<file path="src/rtl/maxpool_window.sv">
// Streaming signed max-pool over windows of WIN elements (or shorter, closed by in_last).
// One pooled result per window through a single-entry registered valid/ready output.
module maxpool_window #(
  parameter int unsigned DATA_W = 8,
  parameter int unsigned WIN    = 4,
  parameter int unsigned CNT_W  = 3
) (
  input  logic              clk,
  input  logic              rst,
  input  logic              in_valid,
  output logic              in_ready,
  input  logic [DATA_W-1:0] in_data,
  input  logic              in_last,
  output logic              out_valid,
  input  logic              out_ready,
  output logic [DATA_W-1:0] out_data,
  output logic [CNT_W-1:0]  out_len
);

  localparam logic [CNT_W-1:0] LastIdx = CNT_W'(WIN - 1);

  logic [CNT_W-1:0]         cnt_q, cnt_d;
  logic signed [DATA_W-1:0] run_max_q, run_max_d;
  logic                     out_valid_q, out_valid_d;
  logic [DATA_W-1:0]        out_data_q, out_data_d;
  logic [CNT_W-1:0]         out_len_q, out_len_d;

  logic                     accept;
  logic                     close;
  logic signed [DATA_W-1:0] cand;

  // The output slot frees up in the same cycle it drains, so a new window can close behind it.
  assign in_ready = !out_valid_q || out_ready;
  assign accept   = in_valid && in_ready;
  assign close    = accept && ((cnt_q == LastIdx) || in_last);

  // First element seeds the window; ties keep the running max.
  always_comb begin
    cand = run_max_q;
    if (cnt_q == '0 || $signed(in_data) > run_max_q) begin
      cand = $signed(in_data);
    end
  end

  always_comb begin
    cnt_d       = cnt_q;
    run_max_d   = run_max_q;
    out_valid_d = out_valid_q;
    out_data_d  = out_data_q;
    out_len_d   = out_len_q;

    if (out_valid_q && out_ready) begin
      out_valid_d = 1'b0;
    end

    if (close) begin
      out_data_d  = cand;
      out_len_d   = cnt_q + CNT_W'(1);
      out_valid_d = 1'b1;
      cnt_d       = '0;
    end else if (accept) begin
      run_max_d = cand;
      cnt_d     = cnt_q + CNT_W'(1);
    end
  end

  always_ff @(posedge clk or posedge rst) begin
    if (rst) begin
      cnt_q       <= '0;
      run_max_q   <= '0;
      out_valid_q <= 1'b0;
      out_data_q  <= '0;
      out_len_q   <= '0;
    end else begin
      cnt_q       <= cnt_d;
      run_max_q   <= run_max_d;
      out_valid_q <= out_valid_d;
      out_data_q  <= out_data_d;
      out_len_q   <= out_len_d;
    end
  end

  assign out_valid = out_valid_q;
  assign out_data  = out_data_q;
  assign out_len   = out_len_q;

endmodule
</file>
<file path="config.mk">
export PLATFORM = ihp-sg13g2
export DESIGN_NAME = maxpool_window
export DESIGN_NICKNAME = d
export VERILOG_FILES = /design/src/rtl/maxpool_window.sv
export SDC_FILE = /design/constraint.sdc
export NUM_CORES = 1
export LEC_CHECK = 0
export BUFFER_PORTS_ARGS = -buffer_cell sg13g2_buf_2
export CAP_MARGIN = 25
export CORE_MARGIN = 24
export CORE_UTILIZATION = 55
export CTS_BUF_LIST = sg13g2_buf_4 sg13g2_buf_8 sg13g2_buf_16
export CTS_CLUSTER_SIZE = 6
export DETAILED_ROUTE_END_ITERATION = 10
export PLACE_DENSITY = 0.83
export REMOVE_ABC_BUFFERS = 1
export SLEW_MARGIN = 20
export SYNTH_ARGS = -nofsm -noshare
export SYNTH_HDL_FRONTEND = slang
export SYNTH_SLANG_ARGS = --single-unit
</file>
<file path="constraint.sdc">
create_clock -name clk -period 2.7 [get_ports clk]
set_clock_uncertainty 0.15 [all_clocks]
set_input_delay 0.27 -clock clk [delete_from_list [all_inputs] [get_ports clk]]
set_output_delay 0.27 -clock clk [all_outputs]
set_load 0.1 [all_outputs]
</file>
==> results.py, run 1 <==
metrics = {
    "floorplanning": {
        "start_util": 0.600,
        "core_area_um2": 3950,
        "nWellTaps": 0,
        "die_h_um": 114,
        "rows": 16,
        "die_w_um": 114,
        "io_pins": 26,
        "fp.dieArea_um2": 12900,
    },
    "sta": {
        "finalMaxSlewViolations": 0,
        "fin_crit_ps": 1910,
        "setup_violations": 0,
        "hold_slack_ps": 131,
        "tightest_slew_ps": 526,
        "slew_headroom": 0.790,
        "post-route-period-util": 0.708,
        "rsz0062_at_grt": "false",
        "setup_tns_ps": 0,
        "postLayoutSetupSlackWorst_ps": 789,
        "maxClockFrequency_mhz": 523,
        "drv_fanout": 0,
        "hold_viol": 0,
    },
    "hold_path": {
        "hold_path.class": "in -> reg",
    },
    "synth": {
        "yosysTopAreaCell": "dfrbpq_1",
        "syn_area_um2": 2370,
        "synthTopCellsByArea": "dfrbpq_1 (48%), nand3_1 (6.5%), nand2_1 (6.4%), mux2_1 (6.1%), nand4_1 (3.7%)",
        "ys.warnings.count": 1,
        "synth.yosys.seq_area_share": 0.476,
        "netlist_instances": 148,
        "synth-seq-cells": 23,
        "synth_ff_type": "dfrbpq_1",
        "synth_cell_types": 24,
        "yosysTopAreaCellShare": 0.476,
        "avgSynthCellArea_um2": 16.0,
    },
    "placed_design": {
        "placed_area_um2": 2600,
        "place_ws_ps": 738,
        "port_buffers": 25,
        "dp_cells": 176,
        "hpwl_mm": 3.78,
        "gp_congestion": 0.465,
    },
    "route": {
        "wirelength_mm": 4.76,
        "routed_via_density": 6.56,
        "post_drt_wl_per_cell_um": 26.2,
        "final_antenna_net_count": 0,
        "vias": 1194,
        "dr.first_iter.drc_count": 79,
        "drc": 0,
        "drt-pass1-iter-count": 4,
    },
    "pwr": {
        "p_clk_frac": 0.104,
        "switching_share": 0.377,
        "ir_drop_mv": 3.29,
        "power_mw": 1.40,
        "leakage_nw": 94.8,
        "seq_power_share": 0.513,
        "p_per_area_nw_per_um2": 522,
        "p_comb_frac": 0.384,
        "power.switching_mw": 0.528,
        "p_int_mw": 0.872,
    },
    "layout": {
        "drive_gt1_frac": 0.176,
        "fin_cells": 182,
        "fin_util": 0.679,
        "stdcell_area_um2": 2680,
        "regArea_um2": 1130,
        "multiInputGateArea_um2": 1120,
        "antenna_cells": 0,
        "fillCellCount": 189,
        "syn_to_final_growth_pct": 13.2,
        "nets": 196,
    },
    "grt": {
        "grt_overflow": 0,
        "grt_max_degree": 9,
        "antenna_found_initial": 0,
        "grt_usage": 0.0542,
        "grt_pass1_vias": 1171,
        "grt_pass1_wl_mm": 7.55,
    },
    "cts": {
        "clkSinkCount": 23,
        "clk_path_buf_depth": 2,
        "cts_buffers": 5,
        "cts_tree": "built",
        "clkTransAtPathRegs_ps": 50,
        "post_cts.repair.setup_buffers": 0,
        "h-tree-depth": 2,
        "cts_resized": 0,
        "insertion_delay_ps": 190,
        "ctsHoldBuffers": 0,
        "root_buffer": "buf_4",
    },
    "critical_path": {
        "startpoint_type": "flip-flop",
        "crit_type": "reg -> reg",
        "cp.arrival_ps": 1830,
        "critical_path.max_fanout": 8,
        "required_ps": 2620,
        "cp-end-kind": "flip-flop",
    },
    "status": {
        "status": "complete, no violations",
    },
    "run": {
        "maxCapViolations": 0,
    },
}
==> cell usage after synthesis (2+ instances only) <==
library cell / n
a21oi_1: 3
a221oi_1: 3
buf_1: 5
buf_4: 2
dfrbpq_1: 23
inv_1: 10
mux2_1: 8
nand2_1: 21
nand2b_1: 8
nand3_1: 17
nand3b_1: 2
nand4_1: 8
nor2_1: 5
nor2b_1: 4
o21ai_1: 9
or2_1: 5
or4_1: 4
xnor2_1: 3
xor2_1: 3
==> layer usage <==
metal | wire length [um] | up-vias | track usage
Metal5 | 0 | - | 0
Metal4 | 275 | 0 | 0.00224
Metal3 | 1910 | 47 | 0.0751
Metal2 | 2580 | 547 | 0.149
Metal1 | - | 600 | -
==> worst paths after layout <==
path                                          from                      end  slack, ps  cells after the start
max                           cnt_q[0]$_DFFE_PP0P_  out_data[5]$_DFFE_PP0P_        790                      7
min                                       in_valid    out_valid$_DFFE_PP0P_        130                      3
max reg2reg                   cnt_q[0]$_DFFE_PP0P_  out_data[5]$_DFFE_PP0P_        790                      7
min reg2reg                out_data[7]$_DFFE_PP0P_  out_data[7]$_DFFE_PP0P_        140                      2
max in group asynchronous                      rst  out_data[4]$_DFFE_PP0P_       1690                      4
min in group asynchronous                      rst  out_data[0]$_DFFE_PP0P_        140                      2
==> power by group through the flow <==
stage | logic (mW) | clock network, mW | registers, mW
2_1_floorplan | 0.188 | 0 | 0.940
3_3_place_gp | 0.530 | 0 | 0.713
3_5_place_dp | 0.540 | 0 | 0.723
4_1_cts | 0.542 | 0.147 | 0.718
5_1_grt | 0.572 | 0.161 | 0.729
6_report | 0.538 | 0.145 | 0.718
==> state kept, by name, indices dropped and copies added (netlist names) <==
signal	count
cnt_q	3
out_data	8
out_len	3
out_valid	1
run_max_q	8
==> critical path, stage by stage, from the launching register on <==
cell and delay [ps]:
dfrbpq_1 210, buf_1 180, nand3b_1 150, a221oi_1 470, nor2b_1 360, nand2_1 110, or2_1 120, nand4_1 40
==> cells by family after synthesis <==
| logic type | Yosys count | synth area share |
|---|---|---|
| mux | 8 | 0.0613 |
| compound gates | 17 | 0.0743 |
| simple gates | 77 | 0.302 |
| buf+inv | 17 | 0.0505 |
| xor+xnor | 6 | 0.0368 |
| flops | 23 | 0.476 |
==> final cells by class <==
cell class / count / share of cell area
inverter: 10 / 0.0203
timing repair buffer: 35 / 0.112
clock inverter: 1 / 0.00203
sequential: 23 / 0.420
clock buffer: 5 / 0.0271
multi-input combinational: 108 / 0.419
==> cells in the final DEF (no fill, tap or decap) <==
cell type	instances
buf_2	25
dfrbpq_1	23
nand2_1	21
nand3_1	17
inv_1	11
buf_1	10
o21ai_1	9
nand2b_1	8
nand4_1	8
mux2_1	8
nor2_1	5
or2_1	5
buf_4	5
nor2b_1	4
or4_1	4
xor2_1	3
a221oi_1	3
xnor2_1	3
a21oi_1	3
nand3b_1	2
nor3_2	1
nor3_1	1
a22oi_1	1
a21o_1	1
nor4_2	1
No activity file was read; power rests on OpenSTA's default activity.
==> inputs of run 2 (changes only) <==
--- a/config.mk
+++ b/config.mk
@@ -8,11 +8,11 @@
 export BUFFER_PORTS_ARGS = -buffer_cell sg13g2_buf_2
 export CAP_MARGIN = 25
 export CORE_MARGIN = 24
-export CORE_UTILIZATION = 55
+export CORE_UTILIZATION = 50
 export CTS_BUF_LIST = sg13g2_buf_4 sg13g2_buf_8 sg13g2_buf_16
 export CTS_CLUSTER_SIZE = 6
 export DETAILED_ROUTE_END_ITERATION = 10
-export PLACE_DENSITY = 0.83
+export PLACE_DENSITY = 0.8
 export REMOVE_ABC_BUFFERS = 1
 export SLEW_MARGIN = 20
 export SYNTH_ARGS = -nofsm -noshare
==> constraint.sdc (replaced) <==
create_clock -name clk -period 1.71 [get_ports clk]
set_clock_uncertainty 0.15 [all_clocks]
set_input_delay 0.171 -clock clk [delete_from_list [all_inputs] [get_ports clk]]
set_output_delay 0.171 -clock clk [all_outputs]
set_load 0.1 [all_outputs]
==> run 2 against run 1 <==
Against the previous run: die area up 5.7%; critical path depth unchanged; routed wire length down 4.3%; worst hold slack worse by 100 ps; final area up 1.8%; global-route usage down 0.60 points; count of clock-buffer cells in the layout unchanged; sequential power up 57%; largest power group unchanged.
==> results.py, run 2 (synthesis gave the netlist of run 1 again) <==
metrics = {
    "floorplanning": {
        "die_h_um": 117,
        "core_area_um2": 4410,
        "fp.dieArea_um2": 13700,
        "start_util": 0.537,
        "io_pins": 26,
        "nWellTaps": 0,
        "rows": 17,
        "die_w_um": 117,
    },
    "pwr": {
        "power_mw": 2.22,
        "seq_power_share": 0.509,
        "leakage_nw": 117,
        "ir_drop_mv": 10.4,
        "p_clk_frac": 0.102,
        "p_int_mw": 1.39,
        "switching_share": 0.375,
        "power.switching_mw": 0.832,
        "p_comb_frac": 0.389,
        "p_per_area_nw_per_um2": 814,
    },
    "critical_path": {
        "cp-end-kind": "flip-flop",
        "cp.arrival_ps": 1490,
        "crit_type": "reg -> reg",
        "required_ps": 1630,
        "critical_path.max_fanout": 6,
        "startpoint_type": "flip-flop",
    },
    "grt": {
        "grt_usage": 0.0482,
        "grt_pass1_wl_mm": 7.37,
        "grt_pass1_vias": 1175,
        "grt_max_degree": 9,
        "grt_overflow": 0,
        "antenna_found_initial": 0,
    },
    "layout": {
        "syn_to_final_growth_pct": 15.2,
        "final_cell_mix": "buf_2 (27), dfrbpq_1 (23), nand2_1 (21)",
        "stdcell_area_um2": 2730,
        "multiInputGateArea_um2": 1120,
        "fin_cells": 188,
        "drive_gt1_frac": 0.181,
        "nets": 202,
        "regArea_um2": 1130,
        "mostFrequentLayoutCell": "buf_2",
        "fillCellCount": 243,
        "fin_util": 0.619,
        "antenna_cells": 0,
    },
    "sta": {
        "postLayoutSetupSlackWorst_ps": 139,
        "setup_violations": 0,
        "slew_headroom": 0.843,
        "tightest_slew_ps": 393,
        "drv_fanout": 0,
        "maxClockFrequency_mhz": 637,
        "post-route-period-util": 0.918,
        "rsz0062_at_grt": "false",
        "finalMaxSlewViolations": 0,
        "fin_crit_ps": 1570,
        "hold_viol": 0,
    },
    "placed_design": {
        "placed_area_um2": 2640,
        "dp_cells": 181,
        "place_ws_ps": 74.8,
        "port_buffers": 25,
        "hpwl_mm": 3.60,
        "gp_congestion": 0.476,
    },
    "route": {
        "drc": 0,
        "routed_via_density": 6.29,
        "post_drt_wl_per_cell_um": 24.3,
        "final_antenna_net_count": 0,
        "dr.first_iter.drc_count": 107,
        "vias": 1182,
        "wirelength_mm": 4.56,
        "drt-pass1-iter-count": 4,
    },
    "status": {
        "status": "complete, no violations",
    },
    "cts": {
        "h-tree-depth": 2,
        "cts_buffers": 5,
        "clk_path_buf_depth": 2,
        "ctsHoldBuffers": 0,
        "root_buffer": "buf_4",
        "clkSinkCount": 23,
        "cts_tree": "built",
        "clkTransAtPathRegs_ps": 50,
        "insertion_delay_ps": 190,
    },
    "run": {
        "maxCapViolations": 0,
    },
    "hold_path": {
        "hold_path.class": "in -> reg",
    },
}
run 2: changes by cell type in the layout (fill, tap and decap cells not counted), sizes merged:
cell	previous run	this run
buf	40	46
run 2: metrics by stage:
| step | TNS, ps | hold slack [ps] |
|---|---|---|
| after global placement | 0 | 125 |
| after floorplan | -4980 | 120 |
| after CTS | 0 | 31.9 |
| final | 0 | 29.2 |
| after detailed placement | 0 | 135 |
| after global routing | 0 | 33.2 |
run 2: cell type report:
cell class / count / share of cell area
multi-input cells: 108 / 0.412
inverters: 10 / 0.0199
flip-flops and latches: 23 / 0.413
clock inverters: 1 / 0.00199
repair buffers: 41 / 0.127
clock buffers: 5 / 0.0266
run 2: power by group through the flow:
stage / logic, mW / clock network [mW] / registers (mW)
floorplan: 0.296 / 0 / 1.48
global placement: 0.842 / 0 / 1.13
detailed placement: 0.855 / 0 / 1.14
CTS: 0.861 / 0.229 / 1.13
global route: 0.920 / 0.249 / 1.15
finish: 0.863 / 0.226 / 1.13
run 2: worst paths after layout:
| kind | depth (start not counted) | slack [ps] | to | startpoint |
|---|---|---|---|---|
| worst max-delay path | 7 | 140 | run_max_q[2]$_DFFE_PP0P_ | run_max_q[4]$_DFFE_PP0P_ |
| worst min-delay path | 3 | 30 | out_valid$_DFFE_PP0P_ | in_valid |
| worst max register to register | 7 | 140 | run_max_q[2]$_DFFE_PP0P_ | run_max_q[4]$_DFFE_PP0P_ |
| worst min register to register | 2 | 140 | out_len[0]$_DFFE_PP0P_ | out_len[0]$_DFFE_PP0P_ |
| max in group asynchronous | 3 | 940 | out_len[2]$_DFFE_PP0P_ | rst |
| min in group asynchronous | 2 | 160 | out_data[6]$_DFFE_PP0P_ | rst |
run 2: worst max-delay path: stages (launching register included):
cell and delay [ps]:
dfrbpq_1 230, xor2_1 120, or4_1 220, a221oi_1 100
o21ai_1 150, nor4_2 140, buf_1 160, mux2_1 180
run 2: routing by layer:
metal   GRT usage  up-vias  wire (um)
Metal5          0        -          0
Metal4          0        0        133
Metal3     0.0699       30       1880
Metal2      0.130      541       2550
Metal1          -      611          -
run 2: repair_timing:
action	4_1_cts	5_1_grt
endpoints found under the hold margin	0	0
gates resized for setup	0	1
setup endpoints to repair	0	3
setup buffers	0	1
==> inputs of run 3 (changes only) <==
--- a/config.mk
+++ b/config.mk
@@ -8,11 +8,11 @@
 export BUFFER_PORTS_ARGS = -buffer_cell sg13g2_buf_2
 export CAP_MARGIN = 25
 export CORE_MARGIN = 24
-export CORE_UTILIZATION = 50
-export CTS_BUF_LIST = sg13g2_buf_4 sg13g2_buf_8 sg13g2_buf_16
+export CORE_UTILIZATION = 51
+export CTS_BUF_LIST = sg13g2_buf_2
 export CTS_CLUSTER_SIZE = 6
 export DETAILED_ROUTE_END_ITERATION = 10
-export PLACE_DENSITY = 0.8
+export PLACE_DENSITY = 0.81
 export REMOVE_ABC_BUFFERS = 1
 export SLEW_MARGIN = 20
 export SYNTH_ARGS = -nofsm -noshare
==> constraint.sdc (replaced) <==
create_clock -name clk -period 1.3 [get_ports clk]
set_clock_uncertainty 0.15 [all_clocks]
set_input_delay 0.13 -clock clk [delete_from_list [all_inputs] [get_ports clk]]
set_output_delay 0.13 -clock clk [all_outputs]
set_load 0.1 [all_outputs]
==> run 3 against run 2 <==
Against the previous run: the run now ends with negative setup slack unresolved; count of clock-buffer cells in the layout stayed put; largest power group unchanged; final area is 12% higher; worst hold slack better by 16 ps.
==> results.py, run 3 (synthesis gave the netlist of run 1 again) <==
metrics = {
    "pwr": {
        "leakage_nw": 98.3,
        "p_per_area_nw_per_um2": 974,
        "seq_power_share": 0.482,
        "p_comb_frac": 0.445,
        "p_clk_frac": 0.074,
        "power.switching_mw": 1.12,
        "switching_share": 0.375,
        "power_mw": 2.98,
        "ir_drop_mv": 6.95,
        "p_int_mw": 1.86,
    },
    "critical_path": {
        "path_buf_inv": 1,
        "critical_path.max_fanout": 4,
        "cp_slowest_cell": "or4_1",
        "crit_family": "simple AND/OR/NAND/NOR gates",
        "required_ps": 1240,
        "startpoint_type": "flip-flop",
        "cp-end-kind": "flip-flop",
        "worstPathCellList": "xor2_1, or4_1, a221oi_1, o21ai_1, nor4_2, buf_2, mux2_1",
        "worst_path_largest_cell_delay_ps": 230,
        "cp.arrival_ps": 1450,
        "crit_type": "reg -> reg",
    },
    "grt": {
        "grt_overflow": 0,
        "grt_usage": 0.0543,
        "grt_pass1_wl_mm": 8.44,
        "antenna_found_initial": 0,
        "grt_pass1_vias": 1350,
        "grt_max_degree": 9,
    },
    "sta": {
        "rsz0062_at_grt": "true",
        "setup_violations": 16,
        "hold_viol": 0,
        "post-route-period-util": 1.16,
        "tightest_slew_ps": 293,
        "fin_crit_ps": 1510,
        "finalMaxSlewViolations": 0,
        "setup_tns_ps": -2820,
        "hold_slack_ps": 44.7,
        "maxClockFrequency_mhz": 663,
        "slew_headroom": 0.883,
        "postLayoutSetupSlackWorst_ps": -207,
        "drv_fanout": 0,
    },
    "cts": {
        "root_buffer": "buf_2",
        "clk_path_buf_depth": 2,
        "insertion_delay_ps": 200,
        "h-tree-depth": 2,
        "cts_tree": "built",
        "clkSinkCount": 23,
        "cts_buffers": 5,
        "clkTransAtPathRegs_ps": 60,
    },
    "route": {
        "final_antenna_net_count": 0,
        "vias": 1301,
        "post_drt_wl_per_cell_um": 22.0,
        "drc": 0,
        "wirelength_mm": 4.97,
        "routed_via_density": 5.76,
        "drt-pass1-iter-count": 4,
        "dr.first_iter.drc_count": 94,
    },
    "hold_path": {
        "hold_path.class": "in -> reg",
    },
    "run": {
        "maxCapViolations": 0,
    },
    "layout": {
        "antenna_cells": 0,
        "fin_cells": 226,
        "nets": 240,
        "final_cell_mix": "buf_2 (43), buf_1 (37), nand2_1 (20), dfrbpq_1 (20), nand3_1 (17)",
        "stdcell_area_um2": 3060,
        "syn_to_final_growth_pct": 29.0,
        "mostFrequentLayoutCell": "buf_2",
        "drive_gt1_frac": 0.230,
    },
    "floorplanning": {
        "core_area_um2": 4380,
        "io_pins": 26,
        "fp.dieArea_um2": 13500,
        "die_h_um": 116,
        "rows": 17,
        "die_w_um": 116,
        "start_util": 0.541,
        "nWellTaps": 0,
    },
    "placed_design": {
        "port_buffers": 25,
        "placed_area_um2": 2890,
        "dp_cells": 212,
        "gp_congestion": 0.500,
        "hpwl_mm": 4.02,
    },
    "status": {
        "status": "finished, violations left",
        "violations": "negative setup slack",
    },
}
-- run 3: cell types whose count changed in the layout (fill, tap and decap cells not counted) --
cell | previous run | this run
buf_1 | 14 | 37
buf_2 | 27 | 43
buf_4 | 5 | 0
buf_8 | 0 | 1
dfrbpq_1 | 23 | 20
dfrbpq_2 | 0 | 3
dlygate4sd3_1 | 0 | 3
nand2_1 | 21 | 20
nand2_2 | 0 | 1
nor2b_1 | 4 | 2
nor2b_2 | 0 | 2
-- run 3: through the flow --
step,setup slack (ps),utilization
final,-207,0.698
after floorplan,-750,-
after global routing,-297,0.698
after global placement,-180,0.659
after CTS,-178,0.692
after detailed placement,-238,0.659
-- run 3: path summary, 6_finish.rpt --
kind,from,to,slack [ps],depth (start not counted)
max,run_max_q[4]$_DFFE_PP0P_,run_max_q[3]$_DFFE_PP0P_,-210,7
min,in_last,cnt_q[1]$_DFFE_PP0P_,40,4
max reg2reg,run_max_q[4]$_DFFE_PP0P_,run_max_q[3]$_DFFE_PP0P_,-210,7
min reg2reg,out_data[7]$_DFFE_PP0P_,out_data[7]$_DFFE_PP0P_,150,2
max in group asynchronous,rst,out_data[3]$_DFFE_PP0P_,610,3
min in group asynchronous,rst,out_len[2]$_DFFE_PP0P_,100,2
-- run 3: what timing repair did --
item | in CTS | in global routing
endpoints found under the hold margin | 5 | 0
gates resized for setup | 7 | 7
setup buffers | 4 | 1
hold buffers | 3 | 0
pin swaps | 1 | 6
endpoints found under the setup margin | 16 | 19
-- run 3: power by group through the flow --
stage	Clock [mW]	Combinational, mW	Sequential [mW]
final	0.220	1.32	1.43
after global routing	0.251	1.43	1.46
after CTS	0.226	1.32	1.43
after detailed placement	0	1.28	1.45
after global placement	0	1.25	1.43
after floorplan	0	0.390	1.95
-- run 3: worst min-delay path: stages --
cell     delay [ps]
buf_2            60
nor2_1           40
o21ai_1          90
o21ai_1          40
-- run 3: layer usage --
metal   up-vias  GRT usage  wire (um)
Metal2      577      0.146       2730
Metal4        0    0.00103        179
Metal1      689          -          -
Metal5        -          0          0
Metal3       35     0.0785       2060
-- run 3: area by class of cell --
| type | instances | area (um^2) |
|---|---|---|
| Clock buffer | 5 | 45.4 |
| Clock inverter | 1 | 5.44 |
| Fill cell | 231 | 1320 |
| Inverter | 10 | 54.4 |
| Multi-Input combinational cell | 108 | 1130 |
| Sequential cell | 23 | 1130 |
| Timing Repair Buffer | 79 | 686 |
